**src/rtl/ecc_22_wr_encode.sv**
```systemverilog
// Write-side SECDED encoder for the 22-bit ECC FIFO path: duplicated encoders with
// compare, one valid/ready register stage, and a one-shot data-corruption hook.
module ecc_22_wr_encode #(
  parameter int unsigned DATA_WIDTH   = 22,
  parameter int unsigned PARITY_WIDTH = 6
) (
  input  logic                    clk,
  input  logic                    rst,
  input  logic                    wr_vld,
  output logic                    wr_rdy,
  input  logic [DATA_WIDTH-1:0]   wr_data,
  input  logic                    bypass,
  input  logic                    ecc_fault_detc_en,
  input  logic                    err_inj_sbit,
  input  logic                    err_inj_dbit,
  input  logic                    fault_clr,
  output logic                    mem_vld,
  input  logic                    mem_rdy,
  output logic [DATA_WIDTH-1:0]   mem_data,
  output logic [PARITY_WIDTH-1:0] mem_parity,
  output logic                    mem_fault,
  output logic                    fault_flag,
  output logic [7:0]              fault_cnt,
  output logic                    inj_armed
);

  // Codeword positions 1..27; powers of two hold Hamming bits, data fills the rest.
  function automatic logic [PARITY_WIDTH-1:0] ecc_encode(input logic [DATA_WIDTH-1:0] d);
    logic [PARITY_WIDTH-1:0] p;
    int k;
    p = '0;
    k = 0;
    for (int pos = 1; pos <= int'(DATA_WIDTH + PARITY_WIDTH - 1); pos++) begin
      if ((pos & (pos - 1)) != 0) begin
        for (int i = 0; i < int'(PARITY_WIDTH - 1); i++) begin
          if (pos[i]) p[i] = p[i] ^ d[k];
        end
        k++;
      end
    end
    p[PARITY_WIDTH-1] = (^d) ^ (^p[PARITY_WIDTH-2:0]);
    return p;
  endfunction

  logic [PARITY_WIDTH-1:0] p0, p1;
  logic                    acc, mismatch;
  logic                    inj_dbit, inj_sbit;
  logic                    inj_dbit_q, inj_sbit_q;
  logic [DATA_WIDTH-1:0]   inj_mask;

  logic                    mem_vld_q;
  logic [DATA_WIDTH-1:0]   mem_data_q;
  logic [PARITY_WIDTH-1:0] mem_parity_q;
  logic                    mem_fault_q;
  logic                    fault_flag_q, fault_flag_d;
  logic [7:0]              fault_cnt_q, fault_cnt_d;

  // Two independent encoder instances in lock-step; p1 exists only for the compare.
  assign p0 = ecc_encode(wr_data);
  assign p1 = ecc_encode(wr_data);

  assign wr_rdy   = ~mem_vld_q | mem_rdy;
  assign acc      = wr_vld & wr_rdy;
  assign mismatch = (p0 != p1) & ecc_fault_detc_en & ~bypass;

  // An arm pulse coincident with an accepted beat applies to that beat.
  always_comb begin
    inj_dbit = inj_dbit_q | err_inj_dbit;
    inj_sbit = inj_sbit_q | err_inj_sbit;
    inj_mask = '0;
    if (inj_dbit) begin
      inj_mask = DATA_WIDTH'(3);
    end else if (inj_sbit) begin
      inj_mask = DATA_WIDTH'(1);
    end
  end

  always_comb begin
    fault_flag_d = fault_flag_q;
    fault_cnt_d  = fault_cnt_q;
    if (acc && mismatch) begin
      fault_flag_d = 1'b1;
      if (fault_clr) begin
        fault_cnt_d = 8'd1;
      end else if (fault_cnt_q != 8'hFF) begin
        fault_cnt_d = fault_cnt_q + 8'd1;
      end
    end else if (fault_clr) begin
      fault_flag_d = 1'b0;
      fault_cnt_d  = 8'd0;
    end
  end

  always_ff @(posedge clk or posedge rst) begin
    if (rst) begin
      mem_vld_q    <= 1'b0;
      mem_data_q   <= '0;
      mem_parity_q <= '0;
      mem_fault_q  <= 1'b0;
      inj_dbit_q   <= 1'b0;
      inj_sbit_q   <= 1'b0;
      fault_flag_q <= 1'b0;
      fault_cnt_q  <= 8'd0;
    end else begin
      fault_flag_q <= fault_flag_d;
      fault_cnt_q  <= fault_cnt_d;
      if (acc) begin
        mem_vld_q    <= 1'b1;
        mem_data_q   <= wr_data ^ inj_mask;
        mem_parity_q <= bypass ? '0 : p0;
        mem_fault_q  <= mismatch;
        inj_dbit_q   <= 1'b0;
        inj_sbit_q   <= 1'b0;
      end else begin
        if (mem_rdy) mem_vld_q <= 1'b0;
        inj_dbit_q <= inj_dbit;
        inj_sbit_q <= inj_sbit;
      end
    end
  end

  assign mem_vld    = mem_vld_q;
  assign mem_data   = mem_data_q;
  assign mem_parity = mem_parity_q;
  assign mem_fault  = mem_fault_q;
  assign fault_flag = fault_flag_q;
  assign fault_cnt  = fault_cnt_q;
  assign inj_armed  = inj_dbit_q | inj_sbit_q;

endmodule

```
**config.mk**
```make
export PLATFORM = ihp-sg13g2
export DESIGN_NAME = ecc_22_wr_encode
export DESIGN_NICKNAME = d
export VERILOG_FILES = /design/src/rtl/ecc_22_wr_encode.sv
export SDC_FILE = /design/constraint.sdc
export NUM_CORES = 1
export LEC_CHECK = 0
export BUFFER_PORTS_ARGS = -buffer_cell sg13g2_buf_4
export CAP_MARGIN = 20
export CELL_PAD_IN_SITES_DETAIL_PLACEMENT = 1
export CELL_PAD_IN_SITES_GLOBAL_PLACEMENT = 2
export CORE_MARGIN = 18
export CORE_UTILIZATION = 23
export DETAILED_ROUTE_END_ITERATION = 10
export PLACE_DENSITY = 0.62
export SLEW_MARGIN = 20
export SYNTH_ARGS = -nofsm -noshare
export SYNTH_HDL_FRONTEND = slang
export SYNTH_SLANG_ARGS = --single-unit
```
**constraint.sdc**
```tcl
create_clock -name clk -period 1.2 [get_ports clk]
set_input_delay 0.24 -clock clk [delete_from_list [all_inputs] [get_ports clk]]
set_output_delay 0.24 -clock clk [all_outputs]
set_load 0.02 [all_outputs]
```
== After elaboration in Yosys (flattened, before gate mapping) ==
Cells that the tools add are included.
Cells by class
  bitwise operators: 62
  multiplexer cells: 7
  reduce and logical (&&, ||, !) cells: 3
Operators by type and width (count)
  $xor A1 B1 Y1: 55
  $reduce_xor A22 Y1: 1
  $xor A22 B22 Y22: 1
  $mux W6: 1
  $mux W1: 5
  $reduce_xor A5 Y1: 1
  $or A1 B1 Y1: 4
  $mux W2: 1
  $reduce_bool A2 Y1: 1
  $and A1 B1 Y1: 1
  $not A1 Y1: 1
Word-level totals
  input bits: 31
  output and inout port bits: 41
  register bits: 31
  word-level logic and storage cells: 77

== Depth between registers and ports, before layout ==
Gate-level depths: netlist (run 1).
  depth after elaboration: 15
  gate-level depth with buffers: 7
  mapped depth without buffers: 7

== Least setup slack after synthesis (run 1) ==
No wires, ideal clock.
  path kind: input-to-reg
  from: input wr_data[8]
  to: register mem_parity_q[5] (netlist: mem_parity[5])
  cell stages on the path: 7
  setup slack: -0.028 ns
  path buffers: 0
  required time: 1.082 ns
  setup time: 0.118 ns
  arrival: 1.110 ns
  path through: xor2_1 xnor2_1 xor2_1 xnor2_1 xnor2_1 xnor2_1 a21o_1
Between the ends
  word-level cells in the longest chain between the ends: 11
  elaborated cells on any way between the ends: 26
  classes of those cells: mux: 1; bitwise: 23; reduce/logical: 2
Ends and longest elaborated chain
  from (decl): RTL line 11  | input logic [DATA_WIDTH-1:0] wr_data,
  $xor A1 B1 Y1 (8 in a row): RTL line 36  | if (pos[i]) p[i] = p[i] ^ d[k];
  $reduce_xor A5 Y1: RTL line 41  | p[PARITY_WIDTH-1] = (^d) ^ (^p[PARITY_WIDTH-2:0]);
  $xor A1 B1 Y1 (*): RTL line 41
  $mux W6 (*): RTL line 110  | mem_parity_q <= bypass ? '0 : p0;
  to (signal assigned): RTL line 110
  to (decl): RTL line 53  | logic [PARITY_WIDTH-1:0] mem_parity_q;
Mark *: on every way between the ends. The rest lies on a longest branch, timed or not.
A chain may end at the register's enable or synchronous reset.

== Worst setup path after layout (run 1) ==
  from: input wr_data[10]
  to: register mem_parity_q[5] (netlist: mem_parity[5])
Between the ends
  word-level cells in the longest chain between the ends: 10
  elaborated cells on any way between the ends: 28
  classes of those cells: mux: 1; bitwise: 25; reduce/logical: 2
Ends and longest elaborated chain (RTL line)
  $xor A1 B1 Y1 (7 in a row): 36
  $reduce_xor A5 Y1: 41
  $xor A1 B1 Y1 (*): 41
  $mux W6 (*): 110
Marked as above.

==> results_dict.tcl, run 1 <==
set metrics [dict create \
    status "finished clean" \
    synth-compound-area-share 0.0360 \
    post_dp_cell_area_um2 3930 \
    vias 1154 \
    path_cells "buf_4, xor2_1, xnor2_1, xor2_1, xnor2_1, xnor2_1, xnor2_1, a21o_1" \
    synth_comb_area_leader "XOR/XNOR gates" \
    core_area_um2 12200 \
    clkSinkCount 31 \
    holdPathStages 2 \
    cp-end-kind "flip-flop" \
    grt.overflow.total 0 \
    antenna_found_initial 0 \
    clock_path_buffers 2 \
    synth_cell_type_count 17 \
    die_area_um2 21800 \
    rsz0062_at_grt "no" \
    postCtsSetupRepairBufs 0 \
    layout-drive-gt1-share 0.328 \
    n_tap_cell 0 \
    routedWlPerCell_um 27.0 \
    dieWidth_um 148 \
    power.density_nw_per_um2 750 \
    numCtsBuffers 9 \
    synth_cells 138 \
    yosys.area.top_type_share 0.529 \
    io_pins 72 \
    synth-simple-area-share 0.0291 \
    htree_levels 3 \
    ir_drop_v 0.00719 \
    cap_violations 0 \
    synth.area.mux_share 0.127 \
    critPathRequiredTime_ns 1.32 \
    pwr-share-clk 0.174 \
    io_buffers 59 \
    power_frac_seq 0.547 \
    r2r_cells 5 \
    synth_xor_area_frac 0.228 \
    grt_max_degree 9 \
    clockRootBuffer "buf_4" \
    fmax_ghz 0.898 \
    ys_ff_latch 31 \
    p_int_mw 2.35 \
    ant_nets 0 \
    synth_top_area_cell "dfrbpq_1" \
    first_pass_iters 2 \
    skew_ns 0.00345 \
    path_max_fanout 3 \
    final.setup.tns_ns 0 \
    yosysWarnings 1 \
    design_area_um2 4070 \
    finalWorstPathRequiredPeriod_ns 1.11 \
    dieHeight_um 148 \
    syn_avg_cell_area_um2 20.8 \
    slowest_delay_ns 0.16 \
    num-nets-final 264 \
    drv_fanout 0 \
    cts_resized 0 \
    hp-class "input pin to flip-flop" \
    drc 0 \
    drt-total-wl_um 6260 \
    grt_pass1_vias 1417 \
    crit_slowest_cell "xnor2_1" \
    fin_crit_sh 0.928 \
    worst_pin_slew_ns 0.246 \
    postCtsHoldBufs 0 \
    hpwl_um 5290 \
    synthToLayoutAreaGrowth_pct 41.7 \
    swShare 0.229 \
    leakage_nw 520 \
    setup_viol 0 \
    hold_viol 0 \
    cts_tree "done" \
    worstSetupStartpointType "input pin" \
    clkTransAtPathRegs_ns 0.04 \
    power_mw 3.05 \
    combPwrFrac 0.279 \
    routed_via_density 4.97 \
    num_rows 29 \
    diodes 0 \
    grt_use_total 0.0432 \
    initialDrtViolationCount 46 \
    crit_arrival_ns 1.23 \
    synth_area_leaders "dfrbpq_1 (53%), xnor2_1 (19%), mux2_1 (12%)" \
    p_switching_uw 698 \
    gp_congestion 0.494 \
    worstSetupPathType "input pin to flip-flop" \
    finalMaxSlewViolations 0 \
    slew_headroom 0.902 \
    yosysSeqAreaShare 0.529 \
    grt_pass1_wl_um 9700 \
    start_util 0.235 \
    holdWs_ns 0.169 \
    synth.cell_area_um2 2870 \
    clock_latency_ns 0.23 \
    crit_path_frequent_cell "xnor2_1" \
]
-- cell usage after synthesis --
master,count
a21o_1,1
a22oi_1,5
and2_1,1
buf_1,13
dfrbpq_1,31
inv_1,8
mux2_1,19
mux2_2,1
nand2_1,3
nand2b_1,2
nor2_1,2
nor4_1,1
o21ai_1,4
or2_1,1
tielo,1
xnor2_1,38
xor2_1,7
-- final timing paths --
path / slack [ns] / startpoint / end
max in group asynchronous: 0.57 / rst / mem_data[5]$_DFFE_PP0P_
min in group asynchronous: 0.29 / rst / mem_data[14]$_DFFE_PP0P_
worst min-delay path: 0.17 / wr_vld / mem_vld$_DFFE_PP0P_
worst max register to register: 0.21 / mem_vld$_DFFE_PP0P_ / mem_data[10]$_DFFE_PP0P_
worst max-delay path: 0.09 / wr_data[10] / mem_parity[5]$_DFFE_PP0P_
worst min register to register: 0.29 / mem_data[0]$_DFFE_PP0P_ / mem_data[0]$_DFFE_PP0P_
-- stage by stage --
step           setup slack, ns   util  std cells
3_5_place_dp            -0.166  0.322        222
2_1_floorplan         -0.00693      -        147
4_1_cts                 0.0834  0.333        232
3_3_place_gp            -0.136  0.322        222
5_1_grt                0.00722  0.333        232
6_report                0.0870  0.333        232
-- layout by cell type (no fill, tap or decap), types with 2 or more instances in the layout --
master    Yosys  layout
nor2_1        2       2
buf_2         0       5
xnor2_1      38      38
xor2_1        7       7
a22oi_1       5       5
nand2b_1      2       2
tielo         1      10
nand2_1       3       3
dfrbpq_1     31      31
mux2_1       19      19
o21ai_1       4       4
buf_4         0      70
buf_1        13      22
inv_1         8       9
-- per-layer routing --
metal   vias to the layer above  track usage  routed length, µm
Metal1                      647            -                  -
Metal2                      507        0.106               3300
Metal3                        0       0.0709               2960
Metal4                        0            0                  0
Metal5                        -            0                  0
-- final cells by class --
cell class / count / area, µm²
Sequential cell: 31 / 1520
Timing Repair Buffer: 88 / 1090
Fill cell: 856 / 8140
Multi-Input combinational cell: 85 / 1200
Clock buffer: 9 / 131
Tie cell: 10 / 72.6
Inverter: 8 / 43.5
Clock inverter: 1 / 5.44
-- logic make-up (layout without fill, tap and decap cells) --
| logic type | count (synthesis) | count (layout) |
|---|---|---|
| other | 1 | 10 |
| and+or+nand+nor | 10 | 10 |
| buffers and inverters | 21 | 106 |
| muxes | 20 | 20 |
| xor gates and xnor gates | 45 | 45 |
| DFF | 31 | 31 |
| AOI/OAI and AO/OA | 10 | 10 |
-- critical path: cells and delay by family --
kind	cells	cell delay [ns]
AO/OA/AOI/OAI	1	0.11
XOR/XNOR	6	0.80
buffers and inverters	1	0.07
-- power groups by stage --
| stage | Combinational [mW] | Clock [mW] | Sequential, mW |
|---|---|---|---|
| 3_3_place_gp | 0.867 | 0 | 1.68 |
| 5_1_grt | 0.935 | 0.607 | 1.69 |
| 4_1_cts | 0.873 | 0.551 | 1.67 |
| 6_report | 0.851 | 0.530 | 1.67 |
| 3_5_place_dp | 0.871 | 0 | 1.68 |
| 2_1_floorplan | 0.381 | 0 | 1.76 |
-- flip-flops by register name (all words and copies together) (netlist names) --
register,count
inj_sbit_q,1
inj_dbit_q,1
mem_data,22
mem_parity,6
mem_vld,1
Power figures use the tool's default switching activity.
==> run 2: changes to the inputs <==
--- a/config.mk
+++ b/config.mk
@@ -5,6 +5,7 @@
 export SDC_FILE = /design/constraint.sdc
 export NUM_CORES = 1
 export LEC_CHECK = 0
+export ABC_CLOCK_PERIOD_IN_PS = 1400
 export BUFFER_PORTS_ARGS = -buffer_cell sg13g2_buf_4
 export CAP_MARGIN = 20
 export CELL_PAD_IN_SITES_DETAIL_PLACEMENT = 1
@@ -12,7 +13,7 @@
 export CORE_MARGIN = 18
 export CORE_UTILIZATION = 23
 export DETAILED_ROUTE_END_ITERATION = 10
-export PLACE_DENSITY = 0.62
+export PLACE_DENSITY = 0.6
 export SLEW_MARGIN = 20
 export SYNTH_ARGS = -nofsm -noshare
 export SYNTH_HDL_FRONTEND = slang
==> constraint.sdc (replaced) <==
create_clock -name clk -period 1.4 [get_ports clk]
set_input_delay 0.28 -clock clk [delete_from_list [all_inputs] [get_ports clk]]
set_output_delay 0.28 -clock clk [all_outputs]
set_load 0.02 [all_outputs]
==> run 2 against run 1 <==
  * Via count fell by 2.9%
  * Clock skew is 0.00060 ns lower
  * Design area is 2.4% lower
  * Sequential share of layout area rose by 0.90 points
  * Clock-buffer cell count unchanged
  * Sequential power down 14%
  * Die area unchanged
  * Non-clock buffer count fell by 15
  * Total power fell by 15%
  * Critical endpoint unchanged
  * Largest cell class unchanged
==> results_dict.tcl, run 2 (synthesized netlist as in run 1, its figures left out) <==
set metrics [dict create \
    skew_ns 0.00285 \
    cts_tree "done" \
    instances_no_fill 217 \
    cap_violations 0 \
    hpwl_um 5410 \
    grt_max_degree 9 \
    hold_viol 0 \
    grt_pass1_wl_um 9900 \
    ir_drop_v 0.0299 \
    n_tap_cell 0 \
    design_area_um2 3970 \
    fmax_ghz 0.826 \
    routed_via_density 5.17 \
    dieWidth_um 148 \
    grt_use_total 0.0431 \
    io_buffers 59 \
    start_util 0.235 \
    clock_path_buffers 2 \
    gp_congestion 0.517 \
    clkSinkCount 31 \
    num-nets-final 249 \
    worstSetupStartpointType "input pin" \
    setup_ws_ns 0.189 \
    layout-drive-gt1-share 0.336 \
    grt.overflow.total 0 \
    postCtsSetupRepairBufs 0 \
    regArea_um2 1520 \
    largest_reg_flops 22 \
    path_cells "buf_4, xor2_1, xnor2_1, xor2_1, xnor2_1, xnor2_1, xnor2_1, a21o_1" \
    vias 1121 \
    layout_commonest_cell "buf_4" \
    fin_crit_sh 0.865 \
    post_dp_cell_area_um2 3830 \
    cp-end-kind "flip-flop" \
    slew_headroom 0.906 \
    numCtsBuffers 9 \
    grt_pass1_vias 1373 \
    die_area_um2 21800 \
    clkTransAtPathRegs_ns 0.03 \
    num_rows 29 \
    critPathRequiredTime_ns 1.51 \
    final_cell_mix "buf_4 (68), xnor2_1 (38), dfrbpq_1 (31), mux2_1 (19)" \
    ant_nets 0 \
    first_pass_iters 4 \
    crit_arrival_ns 1.32 \
    path_max_fanout 2 \
    routedWlPerCell_um 29.5 \
    finalMaxSlewViolations 0 \
    drv_fanout 0 \
    setup_viol 0 \
    multi_input_area_um2 1200 \
    core_area_um2 12200 \
    worst_pin_slew_ns 0.236 \
    status "finished clean" \
    dieHeight_um 148 \
    synthToLayoutAreaGrowth_pct 38.4 \
    hp-class "input pin to flip-flop" \
    postCtsHoldBufs 0 \
    worstSetupPathType "input pin to flip-flop" \
    drc 0 \
    slowest_delay_ns 0.16 \
    crit_path_frequent_cell "xnor2_1" \
    finalWorstPathRequiredPeriod_ns 1.21 \
    leakage_nw 528 \
    final.setup.tns_ns 0 \
    clockRootBuffer "buf_4" \
    io_pins 72 \
    place_ws_ns -0.0488 \
    clock_latency_ns 0.22 \
    diodes 0 \
    cts_resized 0 \
    rsz0062_at_grt "no" \
    drt-total-wl_um 6390 \
    power.density_nw_per_um2 655 \
    htree_levels 3 \
    nFillCells 846 \
    antenna_found_initial 0 \
    initialDrtViolationCount 29 \
    crit_slowest_cell "xnor2_1" \
    power_mw 2.60 \
    placed_cells_incl_taps 207 \
]
[run 2: layer usage]
metal   global-route usage  vias to the layer above  routed length, µm
Metal2               0.106                      510               3540
Metal3              0.0707                        0               2850
Metal4                   0                        0                  0
Metal5                   0                        -                  0
Metal1                   -                      611                  -
[run 2: critical path, delay by kind of cell]
kind                   cells  cell delay (ns)
AO/OA/AOI/OAI              1             0.11
XOR/XNOR                   6             0.85
buffers and inverters      1             0.07
[run 2: worst paths after layout]
path	slack [ns]	depth (start not counted)	startpoint	to
min in group asynchronous	0.42	2	rst	mem_data[1]$_DFFE_PP0P_
hold reg to reg	0.29	2	mem_data[0]$_DFFE_PP0P_	mem_data[0]$_DFFE_PP0P_
max in group asynchronous	0.69	3	rst	mem_parity[5]$_DFFE_PP0P_
setup / recovery	0.19	8	wr_data[10]	mem_parity[5]$_DFFE_PP0P_
hold / removal	0.22	2	wr_vld	mem_vld$_DFFE_PP0P_
setup reg to reg	0.40	5	mem_vld$_DFFE_PP0P_	mem_data[10]$_DFFE_PP0P_
[run 2: final cells by class]
| class | count | share of cell area |
|---|---|---|
| clock buffers | 9 | 0.0329 |
| clock inverters | 1 | 0.00137 |
| inverters | 8 | 0.0110 |
| multi-input cells | 85 | 0.303 |
| flip-flops and latches | 31 | 0.383 |
| tie cells | 10 | 0.0183 |
| repair buffers | 73 | 0.250 |
[run 2: stage by stage]
step	utilization	hold WS [ns]
3_5_place_dp	0.314	0.280
4_1_cts	0.325	0.212
3_3_place_gp	0.314	0.278
2_1_floorplan	-	0.315
6_report	0.325	0.219
5_1_grt	0.325	0.205
[run 2: power by group]
group / switching [mW] / internal [mW] / total, mW
registers: 0.0577 / 1.38 / 1.43
logic: 0.325 / 0.395 / 0.720
clock network: 0.208 / 0.236 / 0.445
total: 0.591 / 2.01 / 2.60
